The PDK used here is IHP SG13G2 with a modified .lib file: the timing, capacitance and power values were changed, while the .lef, .gds and wire RC files are unchanged. All results below are for the modified .lib, and differ from what the original PDK gives.

$ cat config.mk
export PLATFORM = ihp-sg13g2
export DESIGN_NAME = frame_sequencer
export DESIGN_NICKNAME = d
export VERILOG_FILES = /design/src/rtl/fgpa_draw_pkg.sv /design/src/rtl/frame_sequencer_buffer_rotator.sv /design/src/rtl/frame_sequencer.sv
export SDC_FILE = /design/constraint.sdc
export NUM_CORES = 1
export LEC_CHECK = 0
export BUFFER_PORTS_ARGS = -buffer_cell sg13g2_buf_2
export CORE_ASPECT_RATIO = 0.9
export CORE_MARGIN = 17
export CORE_UTILIZATION = 35
export DETAILED_ROUTE_END_ITERATION = 12
export GPL_ROUTABILITY_DRIVEN = 0
export LIB_FILES = /design/modified/sg13g2_stdcell_typ_1p20V_25C.lib
export MAX_ROUTING_LAYER = Metal4
export PLACE_DENSITY = 0.63
export SLEW_MARGIN = 10
export SYNTH_ARGS = -nofsm -noshare
export SYNTH_HDL_FRONTEND = slang
export SYNTH_SLANG_ARGS = --single-unit
$ cat constraint.sdc
create_clock -name sys_clk -period 1.35 [get_ports sys_clk]
set_clock_uncertainty 0.15 [all_clocks]
set_input_delay 0.135 -clock sys_clk [delete_from_list [all_inputs] [get_ports sys_clk]]
set_output_delay 0.135 -clock sys_clk [all_outputs]
set_load 0.03 [all_outputs]
$ cat src/rtl/fgpa_draw_pkg.sv
// Shared definitions for the frame-level draw path: draw opcodes, the
// sequencer state encoding and the default frame buffer geometry.
package fgpa_draw_pkg;

    localparam int SCREEN_W = 640;
    localparam int SCREEN_H = 480;
    localparam int BYTES_PER_PIXEL = 4;

    localparam logic [31:0] DEFAULT_BUF_SIZE = 32'(SCREEN_W * SCREEN_H * BYTES_PER_PIXEL);

    localparam logic [3:0] OP_CLEAR    = 4'd0;
    localparam logic [3:0] OP_TRIANGLE = 4'd1;

    typedef enum logic [2:0] {
        ST_IDLE,
        ST_CLR_ISSUE,
        ST_CLR_WAIT,
        ST_FETCH,
        ST_PRIM_ISSUE,
        ST_PRIM_WAIT,
        ST_BLANK_WAIT,
        ST_SWAP
    } fsm_state_e;

endpackage

$ cat src/rtl/frame_sequencer_buffer_rotator.sv
// Frame buffer rotation: tracks displayed/back buffer indices and the SDRAM
// base address of the back buffer.
module buffer_rotator #(
    parameter int          NUM_BUFFERS = 2,
    parameter logic [31:0] BUF_BASE    = 32'h0000_0000,
    parameter logic [31:0] BUF_SIZE    = 32'h0012_C000
) (
    input  logic        sys_clk,
    input  logic        reset,
    input  logic        swap_i,
    output logic [1:0]  front_idx_o,
    output logic [31:0] back_buf_addr_o
);

    localparam logic [1:0] LAST_IDX = 2'(NUM_BUFFERS - 1);

    logic [1:0]  front_idx_q;
    logic [1:0]  back_idx_q;
    logic [1:0]  back_idx_d;
    logic [31:0] back_addr_q;
    logic [31:0] back_addr_d;

    assign back_idx_d  = (back_idx_q == LAST_IDX) ? 2'd0 : back_idx_q + 2'd1;
    // Address is computed from the next index so it lands together with the swap.
    assign back_addr_d = BUF_BASE + ({30'd0, back_idx_d} * BUF_SIZE);

    always_ff @(posedge sys_clk) begin
        if (reset) begin
            front_idx_q <= 2'd0;
            back_idx_q  <= 2'd1;
            back_addr_q <= BUF_BASE + BUF_SIZE;
        end else if (swap_i) begin
            front_idx_q <= back_idx_q;
            back_idx_q  <= back_idx_d;
            back_addr_q <= back_addr_d;
        end
    end

    assign front_idx_o     = front_idx_q;
    assign back_buf_addr_o = back_addr_q;

endmodule

$ cat src/rtl/frame_sequencer.sv
// Per-frame draw sequencer: optional clear, primitive list walk, optional
// vblank wait, then buffer swap across NUM_BUFFERS frame buffers.
module frame_sequencer
    import fgpa_draw_pkg::*;
#(
    parameter int          COORD_W     = 16,
    parameter int          COLOUR_W    = 32,
    parameter int          NUM_BUFFERS = 2,
    parameter logic [31:0] BUF_BASE    = 32'h0000_0000,
    parameter logic [31:0] BUF_SIZE    = DEFAULT_BUF_SIZE,
    parameter int          MAX_PRIMS   = 16,
    localparam int         IDX_W       = $clog2(MAX_PRIMS)
) (
    input  logic                sys_clk,
    input  logic                reset,
    input  logic                frame_start,
    input  logic                clear_en,
    input  logic [COLOUR_W-1:0] clear_colour,
    input  logic                vsync_swap,
    input  logic [IDX_W:0]      prim_count,
    output logic [IDX_W-1:0]    prim_idx,
    input  logic [3:0]          prim_opcode,
    input  logic [COORD_W-1:0]  prim_ax,
    input  logic [COORD_W-1:0]  prim_ay,
    input  logic [COORD_W-1:0]  prim_bx,
    input  logic [COORD_W-1:0]  prim_by,
    input  logic [COORD_W-1:0]  prim_cx,
    input  logic [COORD_W-1:0]  prim_cy,
    input  logic [COLOUR_W-1:0] prim_colour,
    input  logic                vga_blank_n,
    input  logic                draw_done,
    output logic                draw_en,
    output logic [3:0]          opcode,
    output logic [COORD_W-1:0]  ax,
    output logic [COORD_W-1:0]  ay,
    output logic [COORD_W-1:0]  bx,
    output logic [COORD_W-1:0]  by,
    output logic [COORD_W-1:0]  cx,
    output logic [COORD_W-1:0]  cy,
    output logic [COLOUR_W-1:0] colour,
    output logic                screen_clear,
    output logic                swap_buffer,
    output logic [31:0]         back_buf_addr,
    output logic [1:0]          front_idx,
    output logic                busy,
    output logic                frame_dropped,
    output logic [15:0]         frame_count
);

    localparam logic [IDX_W:0] MAX_CNT = (IDX_W + 1)'(MAX_PRIMS);
    localparam logic [IDX_W:0] ONE_CNT = (IDX_W + 1)'(1);

    fsm_state_e          state_q;
    logic [IDX_W:0]      count_q;
    logic                vsync_q;
    logic [COLOUR_W-1:0] clear_colour_q;
    logic [IDX_W-1:0]    prim_idx_q;
    logic                draw_en_q;
    logic                screen_clear_q;
    logic                swap_q;
    logic                frame_dropped_q;
    logic [15:0]         frame_count_q;
    logic [3:0]          opcode_q;
    logic [COORD_W-1:0]  ax_q, ay_q, bx_q, by_q, cx_q, cy_q;
    logic [COLOUR_W-1:0] colour_q;

    logic [IDX_W:0]      sat_count;
    logic [IDX_W:0]      idx_plus1;
    fsm_state_e          tail_state;

    assign sat_count  = (prim_count > MAX_CNT) ? MAX_CNT : prim_count;
    assign idx_plus1  = {1'b0, prim_idx_q} + ONE_CNT;
    assign tail_state = vsync_q ? ST_BLANK_WAIT : ST_SWAP;

    always_ff @(posedge sys_clk) begin
        if (reset) begin
            state_q         <= ST_IDLE;
            count_q         <= '0;
            vsync_q         <= 1'b0;
            clear_colour_q  <= '0;
            prim_idx_q      <= '0;
            draw_en_q       <= 1'b0;
            screen_clear_q  <= 1'b0;
            swap_q          <= 1'b0;
            frame_dropped_q <= 1'b0;
            frame_count_q   <= '0;
            opcode_q        <= OP_CLEAR;
            ax_q            <= '0;
            ay_q            <= '0;
            bx_q            <= '0;
            by_q            <= '0;
            cx_q            <= '0;
            cy_q            <= '0;
            colour_q        <= '0;
        end else begin
            draw_en_q       <= 1'b0;
            screen_clear_q  <= 1'b0;
            swap_q          <= 1'b0;
            frame_dropped_q <= frame_start && (state_q != ST_IDLE);

            case (state_q)
                ST_IDLE: begin
                    if (frame_start) begin
                        count_q        <= sat_count;
                        vsync_q        <= vsync_swap;
                        clear_colour_q <= clear_colour;
                        prim_idx_q     <= '0;
                        if (clear_en)
                            state_q <= ST_CLR_ISSUE;
                        else if (sat_count != '0)
                            state_q <= ST_FETCH;
                        else
                            state_q <= vsync_swap ? ST_BLANK_WAIT : ST_SWAP;
                    end
                end
                ST_CLR_ISSUE: begin
                    draw_en_q      <= 1'b1;
                    screen_clear_q <= 1'b1;
                    opcode_q       <= OP_CLEAR;
                    ax_q           <= '0;
                    ay_q           <= '0;
                    bx_q           <= '0;
                    by_q           <= '0;
                    cx_q           <= '0;
                    cy_q           <= '0;
                    colour_q       <= clear_colour_q;
                    state_q        <= ST_CLR_WAIT;
                end
                // draw_done in the same cycle as the strobe is too early to belong to it.
                ST_CLR_WAIT: begin
                    if (draw_done && !draw_en_q)
                        state_q <= (count_q != '0) ? ST_FETCH : tail_state;
                end
                ST_FETCH: begin
                    state_q <= ST_PRIM_ISSUE;
                end
                ST_PRIM_ISSUE: begin
                    draw_en_q <= 1'b1;
                    opcode_q  <= prim_opcode;
                    ax_q      <= prim_ax;
                    ay_q      <= prim_ay;
                    bx_q      <= prim_bx;
                    by_q      <= prim_by;
                    cx_q      <= prim_cx;
                    cy_q      <= prim_cy;
                    colour_q  <= prim_colour;
                    state_q   <= ST_PRIM_WAIT;
                end
                ST_PRIM_WAIT: begin
                    if (draw_done && !draw_en_q) begin
                        if (idx_plus1 < count_q) begin
                            prim_idx_q <= idx_plus1[IDX_W-1:0];
                            state_q    <= ST_FETCH;
                        end else begin
                            state_q <= tail_state;
                        end
                    end
                end
                ST_BLANK_WAIT: begin
                    if (!vga_blank_n)
                        state_q <= ST_SWAP;
                end
                ST_SWAP: begin
                    swap_q        <= 1'b1;
                    frame_count_q <= frame_count_q + 16'd1;
                    state_q       <= ST_IDLE;
                end
                default: state_q <= ST_IDLE;
            endcase
        end
    end

    buffer_rotator #(
        .NUM_BUFFERS (NUM_BUFFERS),
        .BUF_BASE    (BUF_BASE),
        .BUF_SIZE    (BUF_SIZE)
    ) u_rotator (
        .sys_clk         (sys_clk),
        .reset           (reset),
        .swap_i          (state_q == ST_SWAP),
        .front_idx_o     (front_idx),
        .back_buf_addr_o (back_buf_addr)
    );

    assign prim_idx      = prim_idx_q;
    assign draw_en       = draw_en_q;
    assign screen_clear  = screen_clear_q;
    assign swap_buffer   = swap_q;
    assign frame_dropped = frame_dropped_q;
    assign frame_count   = frame_count_q;
    assign busy          = (state_q != ST_IDLE);
    assign opcode        = opcode_q;
    assign ax            = ax_q;
    assign ay            = ay_q;
    assign bx            = bx_q;
    assign by            = by_q;
    assign cx            = cx_q;
    assign cy            = cy_q;
    assign colour        = colour_q;

endmodule

$ cat ihp-sg13g2_excerpts/config.mk
# Excerpt of ihp-sg13g2/config.mk
# A value set with ?= is a default, which the design's own settings replace.
export DONT_USE_CELLS += \
sg13g2_lgcp_1 \
sg13g2_sighold \
sg13g2_slgcp_1 \
sg13g2_dfrbp_2
export CORE_MARGIN ?= 17.5
export PLACE_DENSITY ?= 0.65
export MIN_ROUTING_LAYER    ?= Metal2
export MAX_ROUTING_LAYER    ?= Metal5
$ cat ihp-sg13g2_excerpts/tech.lef
# Excerpt of ihp-sg13g2/lef/sg13g2_tech.lef
LAYER Metal2
  TYPE ROUTING ;
  DIRECTION VERTICAL ;
  PITCH 0.48 ;
  WIDTH 0.20 ;
END Metal2
LAYER Metal3
  TYPE ROUTING ;
  DIRECTION HORIZONTAL ;
  PITCH 0.42 ;
  WIDTH 0.20 ;
END Metal3
LAYER Metal4
  TYPE ROUTING ;
  DIRECTION VERTICAL ;
  PITCH 0.48 ;
  WIDTH 0.20 ;
END Metal4
LAYER Metal5
  TYPE ROUTING ;
  DIRECTION HORIZONTAL ;
  PITCH 0.42 ;
  WIDTH 0.20 ;
END Metal5
# Excerpt of ihp-sg13g2/lef/sg13g2_stdcell.lef
SITE CoreSite
  CLASS CORE ;
  SIZE 0.48 BY 3.78 ;
END CoreSite
$ cat ihp-sg13g2_excerpts/setRC.tcl
# Excerpt of ihp-sg13g2/setRC.tcl
# Resistance in kohm and capacitance in pF, per um of wire. Final timing uses extracted values instead.
set_layer_rc -layer Metal2 -resistance 2.53519E-03 -capacitance 1.69121E-04
set_layer_rc -layer Metal3 -resistance 1.54329E-03 -capacitance 1.82832E-04
set_layer_rc -layer Metal4 -resistance 6.31424E-04 -capacitance 1.66454E-04
set_layer_rc -layer Metal5 -resistance 6.84051E-04 -capacitance 8.57431E-05
set_wire_rc -signal -resistance 2.07259E-03 -capacitance 1.73072E-04
set_wire_rc -clock -resistance 2.48603E-03 -capacitance 1.44812E-04
$ cat ihp-sg13g2_excerpts/modified/cells.lib
/* Modified .lib (not the original IHP SG13G2 values) */
/* An excerpt, not the whole library; the values are the modified ones that the flow read. Cells:
   for some kinds of gate, the type with the most instances after synthesis (run 1). Some cells of
   the worst setup path after layout (run 1) are included. Delay tables are given for some arcs of
   that path, cut to the rows and columns near its slews and loads. Where several tables fit an
   arc's edges, the slowest sets its delay; tables that set no delay on this path are left out.
   Further tables are examples, with their first few index points only. Other cells, attributes and
   tables are omitted. */
/* /design/modified/sg13g2_stdcell_typ_1p20V_25C.lib (modified) */
library (sg13g2_stdcell_typ_1p20V_25C) {
  delay_model : table_lookup;
  capacitive_load_unit (1,pf);
  leakage_power_unit : "1pW";
  time_unit : "1ns";
  voltage_unit : "1V";
  nom_voltage : 1.2;
  power_lut_template (POWER_7x7ds1) {
    variable_1 : input_transition_time;
    variable_2 : total_output_net_capacitance;
  }
  lu_table_template (TIMING_DELAY_7x7ds1) {
    variable_1 : input_net_transition;
    variable_2 : total_output_net_capacitance;
  }
  power_lut_template (passive_POWER_7x1ds1) {
    variable_1 : input_transition_time;
  }
  cell (sg13g2_a22oi_1) {
    area : 10.8486;
    cell_leakage_power : 101.371;
    pin (Y) {
      direction : "output";
      function : "!((A1*A2)+(B1*B2))";
      max_capacitance : 0.3;
      timing () {
        related_pin : "A1";
        timing_sense : negative_unate;
        timing_type : combinational;
        cell_rise (TIMING_DELAY_7x7ds1) {
          index_1 ("0.0186, 0.0966");
          index_2 ("0.001, 0.0234");
          values ( \
            "0.0535345, 0.183694", \
            "0.0812077, 0.216667" \
          );
        }
      }
      internal_power () {
        related_pin : "B2";
        rise_power (POWER_7x7ds1) {
          index_1 ("0.0186, 0.0966");
          index_2 ("0.001, 0.0234");
          values ( \
            "0.00273246, 0.00299048", \
            "0.00245284, 0.00275172" \
          );
        }
      }
    }
    pin (A1) {
      direction : "input";
      capacitance : 0.00263807;
      rise_capacitance : 0.00261848;
      fall_capacitance : 0.00265765;
    }
    pin (A2) {
      direction : "input";
      capacitance : 0.00263134;
      rise_capacitance : 0.002675;
      fall_capacitance : 0.00258768;
    }
    pin (B1) {
      direction : "input";
      capacitance : 0.00258219;
      rise_capacitance : 0.00269879;
      fall_capacitance : 0.0024656;
    }
    pin (B2) {
      direction : "input";
      capacitance : 0.00256308;
      rise_capacitance : 0.00261697;
      fall_capacitance : 0.0025092;
    }
  }
  cell (sg13g2_and2_1) {
    area : 9.072;
    cell_leakage_power : 144.491;
    pin (X) {
      direction : "output";
      function : "(A*B)";
      max_capacitance : 0.3;
    }
    pin (A) {
      direction : "input";
      capacitance : 0.00244086;
      rise_capacitance : 0.0024426;
      fall_capacitance : 0.00243911;
    }
    pin (B) {
      direction : "input";
      capacitance : 0.00243468;
      rise_capacitance : 0.00248592;
      fall_capacitance : 0.00238343;
    }
  }
  cell (sg13g2_and3_1) {
    area : 12.7008;
    pin (X) {
      direction : "output";
      function : "(A*B*C)";
      max_capacitance : 0.3;
      timing () {
        related_pin : "A";
        timing_sense : positive_unate;
        timing_type : combinational;
        cell_rise (TIMING_DELAY_7x7ds1) {
          index_1 ("0.0186, 0.0966");
          index_2 ("0.001, 0.0234, 0.039");
          values ( \
            "0.0854054, 0.157233, 0.198997", \
            "0.115615, 0.187927, 0.229966" \
          );
        }
      }
    }
    pin (A) {
      direction : "input";
      capacitance : 0.00243429;
      rise_capacitance : 0.00242746;
      fall_capacitance : 0.00244112;
    }
    pin (B) {
      direction : "input";
      capacitance : 0.00241383;
      rise_capacitance : 0.00245427;
      fall_capacitance : 0.0023734;
    }
    pin (C) {
      direction : "input";
      capacitance : 0.00242158;
      rise_capacitance : 0.00247355;
      fall_capacitance : 0.00236962;
    }
  }
  cell (sg13g2_buf_1) {
    area : 7.2576;
    cell_leakage_power : 75.0156;
    pin (X) {
      direction : "output";
      function : "A";
      max_capacitance : 0.3;
      timing () {
        related_pin : "A";
        timing_sense : positive_unate;
        timing_type : combinational;
        cell_rise (TIMING_DELAY_7x7ds1) {
          index_1 ("0.0966, 0.174");
          index_2 ("0.001, 0.0234, 0.039");
          values ( \
            "0.0929312, 0.167135, 0.21602", \
            "0.116243, 0.191272, 0.240064" \
          );
        }
      }
    }
    pin (A) {
      direction : "input";
      capacitance : 0.00205968;
      rise_capacitance : 0.00208638;
      fall_capacitance : 0.00203299;
    }
  }
  cell (sg13g2_dfrbpq_1) {
    area : 48.9888;
    cell_leakage_power : 684.091;
    pin (Q) {
      direction : "output";
      function : "IQ";
      max_capacitance : 0.3;
    }
    pin (CLK) {
      direction : "input";
      capacitance : 0.00312974;
      rise_capacitance : 0.00335537;
      fall_capacitance : 0.0028665;
      internal_power () {
        rise_power (passive_POWER_7x1ds1) {
          index_1 ("0.0186, 0.0966");
          values ( \
            "0.00729089, 0.00703593" \
          );
        }
      }
    }
    pin (D) {
      direction : "input";
      capacitance : 0.00160417;
      rise_capacitance : 0.00159277;
      fall_capacitance : 0.00161558;
    }
    pin (RESET_B) {
      direction : "input";
      capacitance : 0.00574793;
      rise_capacitance : 0.00575915;
      fall_capacitance : 0.00573857;
    }
    ff (IQ,IQN) {
      clear : "RESET_B'";
      clocked_on : "CLK";
      next_state : "D";
    }
  }
  cell (sg13g2_dfrbpq_2) {
    area : 50.8032;
    pin (Q) {
      direction : "output";
      function : "IQ";
      max_capacitance : 0.6;
      timing () {
        related_pin : "CLK";
        timing_sense : non_unate;
        timing_type : rising_edge;
        cell_rise (TIMING_DELAY_7x7ds1) {
          index_1 ("0.0186, 0.0966");
          index_2 ("0.001, 0.0468, 0.078");
          values ( \
            "0.149056, 0.212928, 0.251696", \
            "0.182475, 0.246339, 0.285077" \
          );
        }
      }
    }
    pin (CLK) {
      direction : "input";
      capacitance : 0.00314034;
      rise_capacitance : 0.00336635;
      fall_capacitance : 0.00287665;
    }
    pin (D) {
      direction : "input";
      capacitance : 0.00160831;
      rise_capacitance : 0.00159706;
      fall_capacitance : 0.00161956;
    }
    pin (RESET_B) {
      direction : "input";
      capacitance : 0.00579771;
      rise_capacitance : 0.00580942;
      fall_capacitance : 0.00578796;
    }
    ff (IQ,IQN) {
      clear : "RESET_B'";
      clocked_on : "CLK";
      next_state : "D";
    }
  }
  cell (sg13g2_inv_1) {
    area : 5.4432;
    cell_leakage_power : 53.5527;
    pin (Y) {
      direction : "output";
      function : "!(A)";
      max_capacitance : 0.3;
      timing () {
        related_pin : "A";
        timing_sense : negative_unate;
        timing_type : combinational;
        cell_rise (TIMING_DELAY_7x7ds1) {
          index_1 ("0.0186, 0.0966");
          index_2 ("0.001, 0.0234");
          values ( \
            "0.0172743, 0.0713134", \
            "0.0334601, 0.106998" \
          );
        }
      }
    }
    pin (A) {
      direction : "input";
      capacitance : 0.00235131;
      rise_capacitance : 0.00239374;
      fall_capacitance : 0.00230888;
    }
  }
  cell (sg13g2_mux2_1) {
    area : 18.144;
    cell_leakage_power : 226.632;
    pin (X) {
      direction : "output";
      function : "(!S*A0)+(S*A1)";
      max_capacitance : 0.3;
      timing () {
        related_pin : "A0";
        timing_sense : positive_unate;
        timing_type : combinational;
        cell_rise (TIMING_DELAY_7x7ds1) {
          index_1 ("0.0186, 0.0966, 0.174");
          index_2 ("0.001, 0.0234");
          values ( \
            "0.0653205, 0.123709", \
            "0.0946831, 0.153347", \
            "0.114664, 0.174066" \
          );
        }
      }
    }
    pin (A0) {
      direction : "input";
      capacitance : 0.00222444;
      rise_capacitance : 0.00225841;
      fall_capacitance : 0.00219046;
    }
    pin (A1) {
      direction : "input";
      capacitance : 0.00230769;
      rise_capacitance : 0.00234152;
      fall_capacitance : 0.00227386;
    }
    pin (S) {
      direction : "input";
      capacitance : 0.00404025;
      rise_capacitance : 0.00407727;
      fall_capacitance : 0.00400322;
    }
  }
  cell (sg13g2_nand2_1) {
    area : 7.2576;
    cell_leakage_power : 84.4954;
    pin (Y) {
      direction : "output";
      function : "!(A*B)";
      max_capacitance : 0.3;
    }
    pin (A) {
      direction : "input";
      capacitance : 0.00216445;
      rise_capacitance : 0.00219573;
      fall_capacitance : 0.00213317;
    }
    pin (B) {
      direction : "input";
      capacitance : 0.00223359;
      rise_capacitance : 0.00232202;
      fall_capacitance : 0.00214515;
    }
  }
  cell (sg13g2_nand4_1) {
    area : 10.8864;
    pin (Y) {
      direction : "output";
      function : "!(A*B*C*D)";
      max_capacitance : 0.3;
      timing () {
        related_pin : "D";
        timing_sense : negative_unate;
        timing_type : combinational;
        cell_fall (TIMING_DELAY_7x7ds1) {
          index_1 ("0.0186, 0.0966, 0.174");
          index_2 ("0.001, 0.0234, 0.039");
          values ( \
            "0.0904224, 0.28437, 0.417949", \
            "0.118585, 0.316084, 0.450056", \
            "0.137885, 0.341645, 0.476204" \
          );
        }
      }
    }
    pin (A) {
      direction : "input";
      capacitance : 0.00215327;
      rise_capacitance : 0.00217685;
      fall_capacitance : 0.00212969;
    }
    pin (B) {
      direction : "input";
      capacitance : 0.00225775;
      rise_capacitance : 0.00233023;
      fall_capacitance : 0.00218527;
    }
    pin (C) {
      direction : "input";
      capacitance : 0.0022718;
      rise_capacitance : 0.00235381;
      fall_capacitance : 0.00218979;
    }
    pin (D) {
      direction : "input";
      capacitance : 0.00224951;
      rise_capacitance : 0.00234095;
      fall_capacitance : 0.00215806;
    }
  }
  cell (sg13g2_nor2_1) {
    area : 7.2576;
    cell_leakage_power : 58.8757;
    pin (Y) {
      direction : "output";
      function : "!(A+B)";
      max_capacitance : 0.3;
      internal_power () {
        related_pin : "B";
        rise_power (POWER_7x7ds1) {
          index_1 ("0.0186, 0.0966");
          index_2 ("0.001, 0.0234");
          values ( \
            "0.00143851, 0.00170757", \
            "0.00138479, 0.00154445" \
          );
        }
      }
    }
    pin (A) {
      direction : "input";
      capacitance : 0.00316231;
      rise_capacitance : 0.00313267;
      fall_capacitance : 0.00319195;
    }
    pin (B) {
      direction : "input";
      capacitance : 0.00303582;
      rise_capacitance : 0.00311248;
      fall_capacitance : 0.00295915;
    }
  }
  cell (sg13g2_nor4_2) {
    area : 21.7728;
    pin (Y) {
      direction : "output";
      function : "!(A+B+C+D)";
      max_capacitance : 0.6;
      timing () {
        related_pin : "A";
        timing_sense : negative_unate;
        timing_type : combinational;
        cell_rise (TIMING_DELAY_7x7ds1) {
          index_1 ("0.0966, 0.174");
          index_2 ("0.001, 0.0468, 0.078");
          values ( \
            "0.0915622, 0.27612, 0.400099", \
            "0.10272, 0.289208, 0.413327" \
          );
        }
      }
    }
    pin (A) {
      direction : "input";
      capacitance : 0.00598924;
      rise_capacitance : 0.00592004;
      fall_capacitance : 0.00605842;
    }
    pin (B) {
      direction : "input";
      capacitance : 0.00594585;
      rise_capacitance : 0.0059278;
      fall_capacitance : 0.00596388;
    }
    pin (C) {
      direction : "input";
      capacitance : 0.00589894;
      rise_capacitance : 0.00592816;
      fall_capacitance : 0.00586973;
    }
    pin (D) {
      direction : "input";
      capacitance : 0.00575533;
      rise_capacitance : 0.00594743;
      fall_capacitance : 0.00556323;
    }
  }
  cell (sg13g2_o21ai_1) {
    area : 9.072;
    cell_leakage_power : 140.57;
    pin (Y) {
      direction : "output";
      function : "!((A1+A2)*B1)";
      max_capacitance : 0.3;
      timing () {
        related_pin : "A1";
        timing_sense : negative_unate;
        timing_type : combinational;
        cell_rise (TIMING_DELAY_7x7ds1) {
          index_1 ("0.0186, 0.0966, 0.174");
          index_2 ("0.001, 0.0234");
          values ( \
            "0.0574837, 0.192319", \
            "0.0819995, 0.220188", \
            "0.0979402, 0.244038" \
          );
        }
      }
    }
    pin (A1) {
      direction : "input";
      capacitance : 0.00333783;
      rise_capacitance : 0.00342954;
      fall_capacitance : 0.00324613;
    }
    pin (A2) {
      direction : "input";
      capacitance : 0.00330719;
      rise_capacitance : 0.00349226;
      fall_capacitance : 0.00312212;
    }
    pin (B1) {
      direction : "input";
      capacitance : 0.00317753;
      rise_capacitance : 0.00326662;
      fall_capacitance : 0.00308844;
    }
  }
  cell (sg13g2_or4_1) {
    area : 14.5152;
    cell_leakage_power : 109.216;
    pin (X) {
      direction : "output";
      function : "(A+B+C+D)";
      max_capacitance : 0.3;
      timing () {
        related_pin : "A";
        timing_sense : positive_unate;
        timing_type : combinational;
        cell_rise (TIMING_DELAY_7x7ds1) {
          index_1 ("0.0186, 0.0966");
          index_2 ("0.001, 0.0234");
          values ( \
            "0.048636, 0.0987775", \
            "0.0796536, 0.129685" \
          );
        }
      }
    }
    pin (A) {
      direction : "input";
      capacitance : 0.00227731;
      rise_capacitance : 0.0022889;
      fall_capacitance : 0.00226572;
    }
    pin (B) {
      direction : "input";
      capacitance : 0.00219749;
      rise_capacitance : 0.00222838;
      fall_capacitance : 0.00216661;
    }
    pin (C) {
      direction : "input";
      capacitance : 0.00216866;
      rise_capacitance : 0.00221353;
      fall_capacitance : 0.00212381;
    }
    pin (D) {
      direction : "input";
      capacitance : 0.00209642;
      rise_capacitance : 0.00218818;
      fall_capacitance : 0.00200465;
    }
  }
  cell (sg13g2_tiehi) {
    area : 7.2576;
    cell_leakage_power : 82.4539;
    pin (L_HI) {
      direction : "output";
      function : "1";
    }
  }
  cell (sg13g2_xnor2_1) {
    area : 14.5152;
    cell_leakage_power : 171.395;
    pin (Y) {
      direction : "output";
      function : "!(A^B)";
      max_capacitance : 0.3;
    }
    pin (A) {
      direction : "input";
      capacitance : 0.004385;
      rise_capacitance : 0.00441088;
      fall_capacitance : 0.00435911;
    }
    pin (B) {
      direction : "input";
      capacitance : 0.00396888;
      rise_capacitance : 0.0039855;
      fall_capacitance : 0.00395227;
    }
  }
  cell (sg13g2_xor2_1) {
    area : 14.5152;
    pin (X) {
      direction : "output";
      function : "(A^B)";
      max_capacitance : 0.3;
      timing () {
        related_pin : "B";
        timing_sense : positive_unate;
        timing_type : combinational;
        when : "!A";
        cell_fall (TIMING_DELAY_7x7ds1) {
          index_1 ("0.0186, 0.0966, 0.174");
          index_2 ("0.001, 0.0234");
          values ( \
            "0.0623427, 0.109245", \
            "0.0863771, 0.134391", \
            "0.102743, 0.151966" \
          );
        }
      }
    }
    pin (A) {
      direction : "input";
      capacitance : 0.00448131;
      rise_capacitance : 0.00453465;
      fall_capacitance : 0.00442797;
    }
    pin (B) {
      direction : "input";
      capacitance : 0.00400578;
      rise_capacitance : 0.00406908;
      fall_capacitance : 0.00394247;
    }
  }
}
The following results are with the modified .lib, not the original.
; ---- After elaboration in Yosys (flattened, before gate mapping)
; Cells that the tools add are included.
[word_totals]
mem_count = 0
mem_bits_rw = 0
latchBits = 0
out_inout_bits = 191
word_cells = 81
mem_bits_ro = 0
inputBits = 176
reg_bits = 210
[op_classes]
multipliers = 1
bitwise_logic = 0
magnitude_cmp = 2
n_eq_ne = 13
n_reduce_logical = 13
muxes = 28
div_mod_pow = 0
add_sub_neg = 3
shift = 0
[ops]
columns = cell, count
row1 = $pmux 16 s2, 6
row2 = $pmux 32 s2, 1
row3 = $mux 3, 8
row4 = $pmux 3 s8, 1
row5 = $add 16x1->16 const B, 1
row6 = $pmux 4 s2, 2
row7 = $eq 3x3->1 const B, 4
row8 = $mux 4, 3
row9 = $ne 2x2->1 const B, 5
row10 = $reduce_bool 5->1, 2
row11 = $mul 2x7->9 const B, 1
row12 = $reduce_and 4->1, 2
row13 = $eq 3x2->1 const B, 2
row14 = $add 4x1->5 const B, 1
row15 = $gt 5x5->1 const B, 1
row16 = $lt 5x5->1, 1
row17 = $mux 1, 5
row18 = $mux 5, 1
row19 = $reduce_bool 2->1, 2
row20 = $eq 3x1->1 const B, 1
row21 = $logic_not 3->1, 1
row22 = $reduce_bool 3->1, 1
row23 = $add 2x1->2 const B, 1
row24 = $eq 2x1->1 const B, 1
row25 = other kinds (5), 6

; ---- Longest topological paths before layout
; Gate-level depths: netlist (run 1).
[depth]
ltp_word = 7
ltp_mapped = 9
ltp_nobuf = 6

; ---- By module
; Synthesis (run 1) repeated with hierarchy kept, for this count alone.
[unflattened]
cells_unflattened = 906
hier_area_um2 = 16383.5
[by_module_without_submodules]
columns = mod, cells_per_inst, area_each_um2, seq_area_each_um2, instances
row1 = frame_sequencer, 856, 15788.4, 9650.8, 1
row2 = buffer_rotator, 50, 595.1, 244.9, 1

; ---- Worst setup path before layout (run 1)
; Ideal clock, no wire load.
[synth_timing]
path_type = register to register
from = register state_q[2]
to = register frame_count_q[14] (netlist: frame_count[14])
stages_incl_launch_ff = 10
required_time_ps = 1094
t_arrival_ps = 1078
period_less_slack_ps = 1334
setup_ps = 106
path_buffers = 3
path_slack_ps = 16
cell_sequence = dfrbpq_1 buf_8 and3_1 buf_8 nand4_1 buf_4 nor4_2 nand4_1 xor2_1 nor2_1
[synth_via]
elab_chain_cells = 1
[synth_lines]
columns = item, line
row1 = start: declaration, frame_sequencer.sv:53  ; fsm_state_e state_q;
row2 = start signal: assignment, frame_sequencer.sv:113  ; state_q <= vsync_swap ? ST_BLANK_WAIT : ST_SWAP;
row3 = start signal: assignment, frame_sequencer.sv:132  ; state_q <= (count_q != '0) ? ST_FETCH : tail_state;
row4 = start signal: assignment, frame_sequencer.sv:155  ; state_q <= tail_state;
row5 = $eq 3x3->1, frame_sequencer.sv:101  ; case (state_q)
row6 = end signal: assignment, frame_sequencer.sv:165  ; frame_count_q <= frame_count_q + 16'd1;
row7 = end: declaration, frame_sequencer.sv:62  ; logic [15:0] frame_count_q;
; Every way passes these cells.
; A chain may end at the register's enable or synchronous reset.

; ---- Worst setup path after layout (run 1)
[layout_timing]
from = register frame_count_q[1] (netlist: frame_count[1])
to = register frame_count_q[13] (netlist: frame_count[13])
[layout_via]
elab_chain_cells = 1
[layout_lines]
columns = item, line
row1 = $add 16x1->16, frame_sequencer.sv:165
; Every way passes these cells.

; ---- Cells and area after synthesis (run 1), for the excerpt's cell types
[synth_cell_usage]
columns = cell_type, count, area_um2
row1 = dfrbpq_1, 202, 9895.7
row2 = nor2_1, 183, 1328.1
row3 = a22oi_1, 110, 1193.3
row4 = nand2_1, 96, 696.7
row5 = buf_1, 87, 631.4
row6 = mux2_1, 26, 471.7
row7 = o21ai_1, 13, 117.9
row8 = inv_1, 11, 59.9
row9 = xnor2_1, 10, 145.2
row10 = xor2_1, 10, 145.2
row11 = and2_1, 9, 81.6
row12 = nand4_1, 8, 87.1
row13 = and3_1, 6, 76.2
row14 = nor4_2, 1, 21.8
row15 = or4_1, 1, 14.5
row16 = tiehi, 1, 7.3
row17 = types not in the excerpt (14), 145, 1400.7
row18 = total, 919, 16374.4

; ---- Cell delays on the worst setup path of the routed design (run 1)
; With extracted wires. A load is pins plus wire; the timer also models wire resistance, so a delay can differ from the table's value at that load.
[layout_path_start]
path_type = register to register
launch_clk_at_ns = 0.3334
[layout_path_arcs]
columns = cell_type, arc, edge_in_out, wire_delay_in_ns, input_transition_ns, fanout, load_cap_pF, cell_delay_ns
row1 = dfrbpq_2, CLK -> Q, rise -> rise, 0.0000, 0.0305, 4, 0.0141, 0.1724
row2 = and3_1, A -> X, rise -> rise, 0.0001, 0.0373, 2, 0.0145, 0.1360
row3 = nand4_1, D -> Y, rise -> fall, 0.0003, 0.0709, 2, 0.0111, 0.1976
row4 = nor4_2, A -> Y, fall -> rise, 0.0002, 0.1679, 5, 0.0194, 0.1766
row5 = buf_1, A -> X, rise -> rise, 0.0003, 0.1464, 2, 0.0079, 0.1309
row6 = nand3_1, B -> Y, rise -> fall, 0.0000, 0.0500, 1, 0.0052, 0.0975
row7 = xor2_1, B -> X, fall -> fall, 0.0000, 0.0849, 1, 0.0038, 0.0887
row8 = nor2_1, B -> Y, fall -> rise, 0.0000, 0.0413, 1, 0.0026, 0.0348
[layout_path_end]
t_arrival_ns = 1.3689
required_time_ns = 1.4311
path_slack_ns = 0.0622

The following results are with the modified .lib, not the original.
==> results by group, run 1 <==
Timing
  – Hold Vio Cnt, Final: 0
  – FMAX: 777 MHz
  – Fin crit share: 0.954
  – Pins over their fanout limit: 0
  – WHS: 99.9 ps
  – Final setup vio count: 0
  – Worst setup margin: 62.2 ps
  – TNS Setup: 0 ps
  – Post-layout min period: between 1000 and 1500 ps
  – Slew headroom: 0.913
  – RSZ-0062 raised after global routing: true
  – Worst-Margin Slew: 219 ps
  – Final Slew Violations: 0

Finish
  – Antenna cell count: 0
  – Sequential Area: 9910 um^2
  – Area grow syn2layout: 58.3%
  – Fraction of layout cells with a size suffix above 1: 0.253
  – Fill count: 2330
  – Multi-input gate area: 5590 um^2
  – Nets: about 1.9k
  – Most common cell after layout, fill and taps aside: buf_2
  – Commonest non-fill, non-tap cells in the layout: buf_2, tiehi, dfrbpq_1

Flow run
  – Max_cap viols: 0

Placement
  – Port Buffers: 340
  – DP HPWL: 35200 um
  – Dpl ws: -87.9 ps

Power and ir drop
  – Pwr per Cell Area: 597 nW/um^2
  – Maximum VDD drop: between 0.009 and 0.01 V
  – P_leak: 1850 nW
  – Overall Power: approximately 15 mW

Global route
  – Total Routing Usage GR: 0.133
  – Initial antenna violation count: 0
  – GRT overflow: 0
  – Largest net degree at the start of global routing: 9
  – First-pass GRT wire length: 70800 um
  – Number of global-route vias before repair: 9494

Setup path
  – CP Class: reg2reg
  – Critical path required time: 1430 ps
  – Setup crit start kind: flip-flop
  – Crit path max fanout: 5
  – Crit path DAT: 1370 ps
  – CP endpoint kind: flip-flop

Floorplan
  – Initial Util: 0.359
  – Die X: 262 um
  – Core Area: ~46000 um^2
  – Cell row count: 53
  – Well-tap cell count: 0
  – Die area: 62700 um^2
  – Ports: between 300 and 400
  – Die Ht: 239 um

Synth
  – Compound-Gate Fraction of Synth Area: 0.117
  – Syn avg cell area: 17.8 um^2
  – Most used DFF post-synth: dfrbpq_1
  – Mux contribution to synthesized area: 0.0288
  – Distinct cells, synth: 30
  – Yosys warnings: 1
  – Synthesized cell area: 16400 um^2
  – Synth Instances: 919
  – Simple logic cell fraction of the synthesized area: 0.176
  – Sequential fraction of the synthesis area: 0.604
  – Xor and xnor area share after synthesis: 0.0177
  – Largest family of logic cells by synthesized area: simple AND/OR/NAND/NOR gates
  – Synthesized flop and latch total: 202

Clock network
  – Clk sinks: roughly 200
  – Clock Latency Late Sink: between 300 and 400 ps
  – H-tree depth: 2
  – Num CTS Buffers: 31
  – CTS tree: done
  – CTS Root Cell: buf_8
  – CTS max path bufs: 3
  – CTS clk-pin slew, worst paths: 30 ps

Drt
  – Average routed wire per standard cell: 27.6 um
  – DR DRC count: 0
  – Routed wire length: 47800 um
  – Via count: 8996
  – Vias per cell: 5.19
  – Final ANT Viol Nets: 0
  – Drt first pass iters: 5
  – Iteration-0 DRC Markers: 453

Status
  – Status: complete, no violations

Min path
  – Hold crit path type: reg2reg
==> state kept, by name, summed over array words and instances, names as in the netlist, 16 cells and up <==
name and cells:
clear_colour_q 32, by 16, bx 16, ax 16
cy 16, cx 16, ay 16, colour 32
frame_count 16
==> power breakdown <==
| group | internal [mW] | switching [mW] |
|---|---|---|
| Clock | 2.30 | 1.84 |
| Combinational | 1.70 | 3.07 |
| Sequential | 6.23 | 0.344 |
==> layout make-up <==
cell class,count,area share
Clock buffer,33,0.0535
Clock inverter,1,0.000700
Inverter,11,0.00231
Multi-Input combinational cell,598,0.216
Sequential cell,202,0.382
Tie cell,228,0.0638
Timing Repair Buffer,659,0.282
==> cells in the mapped netlist (2+ instances only) <==
library cell    n  area share
nor3_1         30       0.017
mux2_1         26       0.029
and3_1          6      0.0047
a21o_1          3      0.0023
o21ai_1        13      0.0072
a22oi_1       110       0.073
nand3b_1        5      0.0039
nor2b_1         5      0.0028
buf_1          87       0.039
xnor2_1        10      0.0089
nand2b_1        6      0.0033
xor2_1         10      0.0089
nand2_1        96       0.043
dfrbpq_1      202        0.60
and2_1          9      0.0050
buf_4           3      0.0027
nor2_1        183       0.081
nand4_1         8      0.0053
a21oi_1        59       0.033
buf_8           2      0.0029
a221oi_1        2      0.0018
inv_1          11      0.0037
buf_2          14      0.0078
nand3_1        13      0.0072
==> per-layer routing <==
| layer | part of all wire | routed length [um] | up-vias | global-route usage |
|---|---|---|---|---|
| Metal5 | 0 | 0 | - | - |
| Metal3 | 0.46 | 22000 | 174 | 0.159 |
| Metal4 | 0.025 | 1220 | 0 | 0.00452 |
| Metal2 | 0.51 | 24600 | 4149 | 0.230 |
| Metal1 | - | - | 4673 | - |
==> cell families after synthesis <==
logic type / after synthesis
simple gates: 365
flops: 202
compound gates: 187
buf+inv: 117
mux: 26
xor+xnor: 20
other cells: 2
==> critical path: stages (launching register included) <==
cell,delay (ps)
dfrbpq_2,170
and3_1,140
nand4_1,200
nor4_2,180
buf_1,130
nand3_1,100
xor2_1,90
nor2_1,30
==> per-stage QoR <==
stage          utilization  cell area, um^2  instances
2_1_floorplan            -            18000       1145
3_3_place_gp         0.472            21500       1512
3_5_place_dp         0.472            21500       1514
4_1_cts              0.565            25800       1721
5_1_grt              0.569            25900       1732
6_report             0.569            25900       1732
==> final timing paths <==
check	endpoint	slack, ps	start	cells past startpoint
worst max-delay path	frame_count[13]	60	frame_count[1]	7
worst min-delay path	screen_clear	100	state_q[2]	1
worst max register to register	frame_count[13]	60	frame_count[1]	7
worst min register to register	screen_clear	100	state_q[2]	1
==> repair_timing <==
action / CTS / global route
endpoints found under the hold margin: 172 / 0
pin swaps: 0 / 10
setup endpoints to repair: 61 / 91
setup buffers: 0 / 11
resized for setup: 5 / 21
hold buffers: 173 / 0
Note: power is estimated with default switching activity, not from simulation.
==> run 2, diff against run 1 <==
--- a/config.mk
+++ b/config.mk
@@ -13,7 +13,7 @@
 export GPL_ROUTABILITY_DRIVEN = 0
 export LIB_FILES = /design/modified/sg13g2_stdcell_typ_1p20V_25C.lib
 export MAX_ROUTING_LAYER = Metal4
-export PLACE_DENSITY = 0.63
+export PLACE_DENSITY = 0.67
 export SLEW_MARGIN = 10
 export SYNTH_ARGS = -nofsm -noshare
 export SYNTH_HDL_FRONTEND = slang
The following results are with the modified .lib, not the original.
==> results by group, run 2 (same netlist as run 1, synthesis figures left out) <==
Floorplan
  – Core Area: 45600 um^2 (unchanged)
  – Die X: 262 um (unchanged)
  – Well-tap cell count: 0 (unchanged)
  – Initial Util: 0.359 (unchanged)
  – Cell row count: 53 (unchanged)
  – Die area: 62700 um^2 (unchanged)
  – Die Ht: 239 um (unchanged)
  – Ports: 367 (unchanged)

Timing
  – Fin crit share: 0.974 (+0.0199)
  – Pins over their fanout limit: 0 (unchanged)
  – Final Slew Violations: 0 (unchanged)
  – Final setup vio count: 0 (unchanged)
  – Worst setup margin: 35.3 ps (-26.9 ps)
  – Post-layout min period: 1310 ps (+26.9 ps)
  – TNS Setup: 0 ps (unchanged)
  – FMAX: 761 MHz (-2.0%)
  – Worst-Margin Slew: 207 ps (-11.8 ps)
  – Hold Vio Cnt, Final: 0 (unchanged)
  – Slew headroom: 0.918 (+0.00469)

Setup path
  – CP max stage delay: 420 ps (+220 ps)
  – Crit path DAT: 1380 ps (about the same)
  – Setup crit start kind: primary input
  – Crit path top cell by count: a21oi_1
  – Crit path max fanout: 2 (-3)
  – CP Class: in2reg
  – Slowest stage cell, crit path: dlygate4sd3_1
  – Critical path required time: 1410 ps (-20 ps)
  – CP Cell Sequence: dlygate4sd3_1 -> buf_2 -> nor4_1 -> nand4_1 -> a21oi_1 -> nand2b_1 -> mux2_1 -> a21oi_1
  – Beginning of the critical path: clear_en
  – Reg-to-Reg Start: prim_idx[0]
  – CP delay by family, top: buffers and inverters
  – CP endpoint kind: flip-flop
  – WP buf/inv: 2 (+1)

Global route
  – Total Routing Usage GR: 0.135 (+0.00159)
  – Number of global-route vias before repair: 9659 (+1.7%)
  – GRT overflow: 0 (unchanged)
  – First-pass GRT wire length: 71700 um (+1.3%)
  – Initial antenna violation count: 0 (unchanged)
  – Largest net degree at the start of global routing: 9 (unchanged)

Drt
  – Final ANT Viol Nets: 0 (unchanged)
  – DR DRC count: 0 (unchanged)
  – Vias per cell: 5.22 (+0.58%)
  – Average routed wire per standard cell: 28.0 um (+1.3%)
  – Drt first pass iters: 5 (unchanged)
  – Iteration-0 DRC Markers: 484 (+6.8%)
  – Routed wire length: 48500 um (+1.4%)
  – Via count: 9059 (+0.70%)

Finish
  – Area grow syn2layout: 58.1%
  – Most common cell after layout, fill and taps aside: buf_2
  – Commonest non-fill, non-tap cells in the layout: buf_2, dfrbpq_1, tiehi
  – Fraction of layout cells with a size suffix above 1: 0.249 (-0.00433)
  – Multi-input gate area: 5580 um^2 (-0.23%)
  – Sequential Area: 9900 um^2 (-0.13%)
  – Fill count: 2354 (+1.0%)
  – Antenna cell count: 0 (unchanged)
  – Nets: 1909 (+0.10%)

Clock network
  – Num CTS Buffers: 31 (unchanged)
  – Clock Latency Late Sink: 330 ps (about the same)
  – Clk sinks: 202 (unchanged)
  – CTS Root Cell: buf_8
  – CTS clk-pin slew, worst paths: 30 ps (about the same)
  – CTS tree: done
  – H-tree depth: 2 (unchanged)
  – CTS max path bufs: 3 (unchanged)

Power and ir drop
  – Maximum VDD drop: 0.0120 V (+30%)
  – Pwr per Cell Area: 599 nW/um^2 (+0.29%)
  – P_leak: 1850 nW (about the same)

Min path
  – Hold crit path type: in2reg
  – HP Start: draw_done

Status
  – Status: complete, no violations

Placement
  – Dpl ws: -108 ps (-19.9 ps)
  – DP HPWL: 34800 um (-1.2%)
  – Port Buffers: 340 (unchanged)

Flow run
  – Max_cap viols: 0 (unchanged)
## run 2: repair_timing
action | CTS | global route
pin swaps | 0 | 5
setup buffers | 0 | 2
hold endpoints to repair | 172 | 0
resized for setup | 4 | 16
hold buffers | 172 | 0
setup endpoints to repair | 9 | 64
## run 2: layout make-up
type / count / share of cell area
clock buffers: 33 / 0.0536
inverters: 11 / 0.00231
multi-input cells: 598 / 0.215
flip-flops and latches: 202 / 0.382
repair buffers: 661 / 0.282
clock inverters: 1 / 0.000701
tie cells: 228 / 0.0639
## run 2: per-layer routing
metal	global-route usage	wire length [um]	vias to the layer above
Metal2	0.235	25000	4132
Metal3	0.160	22000	242
Metal1	-	-	4685
Metal4	0.00349	1580	0
Metal5	-	0	-
## run 2: worst register-to-register path: stages, from the launching register on
cell and delay, ps:
dfrbpq_1 220, buf_1 120, nand3_1 110, a22oi_1 100
o21ai_1 120, a21o_2 180, or4_1 110, nand3_1 60
## run 2: final timing paths
| kind | endpoint | slack [ps] | cells after the start |
|---|---|---|---|
| worst min-delay path | state_q[1] | 40 | 5 |
| worst max-delay path | state_q[0] | 40 | 8 |
| worst min register to register | opcode[1] | 110 | 2 |
| worst max register to register | prim_idx[3] | 60 | 7 |
## run 2: per-stage QoR
step	std cells	hold WS [ps]	util	instance area, um^2	total power, mW
after floorplan	1145	69.1	-	18000	9.19
after global placement	1525	103	0.473	21600	11.0
final	1734	38.0	0.568	25900	15.5
after detailed placement	1526	106	0.474	21600	11.0
after global routing	1734	27.3	0.568	25900	16.3
after CTS	1732	11.3	0.567	25800	15.4
## run 2: report_power, final
part / internal [mW] / switching (mW)
sequential: 6.23 / 0.350
clock: 2.30 / 1.80
combinational: 1.75 / 3.09
total: 10.3 / 5.24
==> run 3, diff against run 2 <==
--- a/config.mk
+++ b/config.mk
@@ -14,6 +14,7 @@
 export LIB_FILES = /design/modified/sg13g2_stdcell_typ_1p20V_25C.lib
 export MAX_ROUTING_LAYER = Metal4
 export PLACE_DENSITY = 0.67
+export REMOVE_ABC_BUFFERS = 1
 export SLEW_MARGIN = 10
 export SYNTH_ARGS = -nofsm -noshare
 export SYNTH_HDL_FRONTEND = slang
The following results are with the modified .lib, not the original.
==> results by group, run 3 (same netlist as run 1, synthesis figures left out) <==
Status
  – Status: complete, no violations

Drt
  – Vias per cell: 5.22 (-0.16%)
  – Via count: 8935 (-1.4%)
  – Routed wire length: 46600 um (-3.9%)
  – Drt first pass iters: 7 (+2)
  – Iteration-0 DRC Markers: 591 (+22%)
  – DR DRC count: 0 (unchanged)
  – Average routed wire per standard cell: 27.2 um (-2.8%)
  – Final ANT Viol Nets: 0 (unchanged)

Floorplan
  – Well-tap cell count: 0 (unchanged)
  – Cell row count: 53 (unchanged)
  – Ports: 367 (unchanged)
  – Core Area: 45600 um^2 (unchanged)
  – Initial Util: 0.359 (unchanged)
  – Die X: 262 um (unchanged)
  – Die Ht: 239 um (unchanged)
  – Die area: 62700 um^2 (unchanged)

Setup path
  – Register-to-register setup slack: 70 ps (about the same)
  – Critical path required time: 1430 ps (+20 ps)
  – CP Class: reg2reg
  – Crit path DAT: 1360 ps (-20 ps)
  – CP endpoint kind: flip-flop
  – Reg-to-Reg Start: prim_idx[1]
  – Slowest stage cell, crit path: a221oi_1
  – Setup crit start kind: flip-flop
  – CP max stage delay: 230 ps (-190 ps)
  – Crit path max fanout: 7 (+5)
  – WP buf/inv: 1 (-1)
  – CP Cell Sequence: buf_1 -> a221oi_1 -> a21oi_2 -> a21o_1 -> a21oi_1 -> o21ai_1
  – Reg2reg end: prim_idx[1]
  – CP delay by family, top: compound AO/OA/AOI/OAI gates
  – R2r worst-path depth: 6 (-1)

Finish
  – Most common cell after layout, fill and taps aside: buf_2
  – Commonest non-fill, non-tap cells in the layout: buf_2, tiehi, dfrbpq_1
  – Antenna cell count: 0 (unchanged)
  – Nets: 1888 (-1.1%)
  – Area grow syn2layout: 57.3%
  – Fraction of layout cells with a size suffix above 1: 0.255 (+0.00655)

Power and ir drop
  – P_leak: 1850 nW (about the same)
  – Pwr per Cell Area: 599 nW/um^2 (about the same)
  – Maximum VDD drop: 0.0104 V (-14%)
  – Overall Power: 15.4 mW (-0.50%)

Min path
  – WHS Path Cells: 5 (unchanged)
  – HP Start: draw_done
  – Hold Path End: state_q[1]
  – Hold crit path type: in2reg

Clock network
  – H-tree depth: 2 (unchanged)
  – CTS clk-pin slew, worst paths: 30 ps (about the same)
  – Clock Latency Late Sink: 340 ps (about the same)
  – CTS max path bufs: 3 (unchanged)
  – CTS tree: done
  – Num CTS Buffers: 31 (unchanged)
  – Clk sinks: 202 (unchanged)
  – CTS Root Cell: buf_8

Timing
  – Worst-Margin Slew: 245 ps (+38.3 ps)
  – Post-layout min period: 1280 ps (-32.8 ps)
  – Pins over their fanout limit: 0 (unchanged)
  – Final Slew Violations: 0 (unchanged)
  – FMAX: 780 MHz (+2.6%)
  – WHS: 31.6 ps (-6.40 ps)
  – RSZ-0062 raised after global routing: true
  – Fin crit share: 0.950 (-0.0243)
  – Slew headroom: 0.902 (-0.0153)
  – Hold Vio Cnt, Final: 0 (unchanged)
  – Final setup vio count: 0 (unchanged)

Global route
  – Initial antenna violation count: 0 (unchanged)
  – Total Routing Usage GR: 0.131 (-0.00363)
  – GRT overflow: 0 (unchanged)
  – Largest net degree at the start of global routing: 9 (unchanged)
  – First-pass GRT wire length: 70000 um (-2.4%)
  – Number of global-route vias before repair: 9383 (-2.9%)

Placement
  – Port Buffers: 340 (unchanged)
  – DP HPWL: 34700 um (-0.12%)

Flow run
  – Max_cap viols: 0 (unchanged)
==> run 3: per-layer routing <==
metal	share of wire	global-route usage	routed length [um]
Metal2	0.57	0.247	26400
Metal3	0.41	0.141	19000
Metal4	0.027	0.00383	1270
Metal5	0	-	0
==> run 3: report_power, final <==
group | total [mW] | switching, mW | internal, mW
logic | 4.74 | 3.02 | 1.72
registers | 6.59 | 0.354 | 6.23
clock network | 4.11 | 1.81 | 2.30
==> run 3: worst register-to-register path, stage by stage (launching register included) <==
cell and delay, ps:
dfrbpq_1 200, buf_1 120, a221oi_1 230, a21oi_2 130, a21o_1 170, a21oi_1 90, o21ai_1 70
==> run 3: stage by stage <==
step | instance area, um^2 | worst slack, ps | utilization | setup TNS (ps) | std cells
6_report | 25800 | 68.0 | 0.565 | 0 | 1713
5_1_grt | 25800 | -14.2 | 0.565 | -14.3 | 1713
4_1_cts | 25700 | 14.7 | 0.563 | 0 | 1708
3_5_place_dp | 21400 | 42.7 | 0.470 | 0 | 1501
3_3_place_gp | 21400 | 82.1 | 0.470 | 0 | 1498
2_1_floorplan | 17200 | -1710 | - | -190000 | 1039
==> run 3: worst max-delay path by stage <==
| stage | from | endpoint | slack, ps | cells after the start |
|---|---|---|---|---|
| after floorplan | state_q[0] | colour[25] | -1710 | 5 |
| after global placement | state_q[2] | frame_count[14] | 80 | 6 |
| after detailed placement | state_q[0] | cx[10] | 40 | 7 |
| after CTS | state_q[0] | ay[4] | 10 | 7 |
| after global routing | state_q[2] | frame_count[15] | -10 | 6 |
| final | prim_idx[1] | prim_idx[1] | 70 | 6 |
==> run 3: what timing repair did <==
item	4_1_cts	5_1_grt
resized for setup	0	24
hold endpoints to repair	172	0
setup buffers	0	5
hold buffers	173	0
endpoints found under the setup margin	0	114
==> run 3: layout make-up <==
class                   instances  area, um^2
clock inverters                 1        18.1
fillers                      2409       19800
clock buffers                  33        1390
flip-flops and latches        202        9910
repair buffers                640        7160
tie cells                     228        1650
inverters                      11        59.9
multi-input cells             598        5580
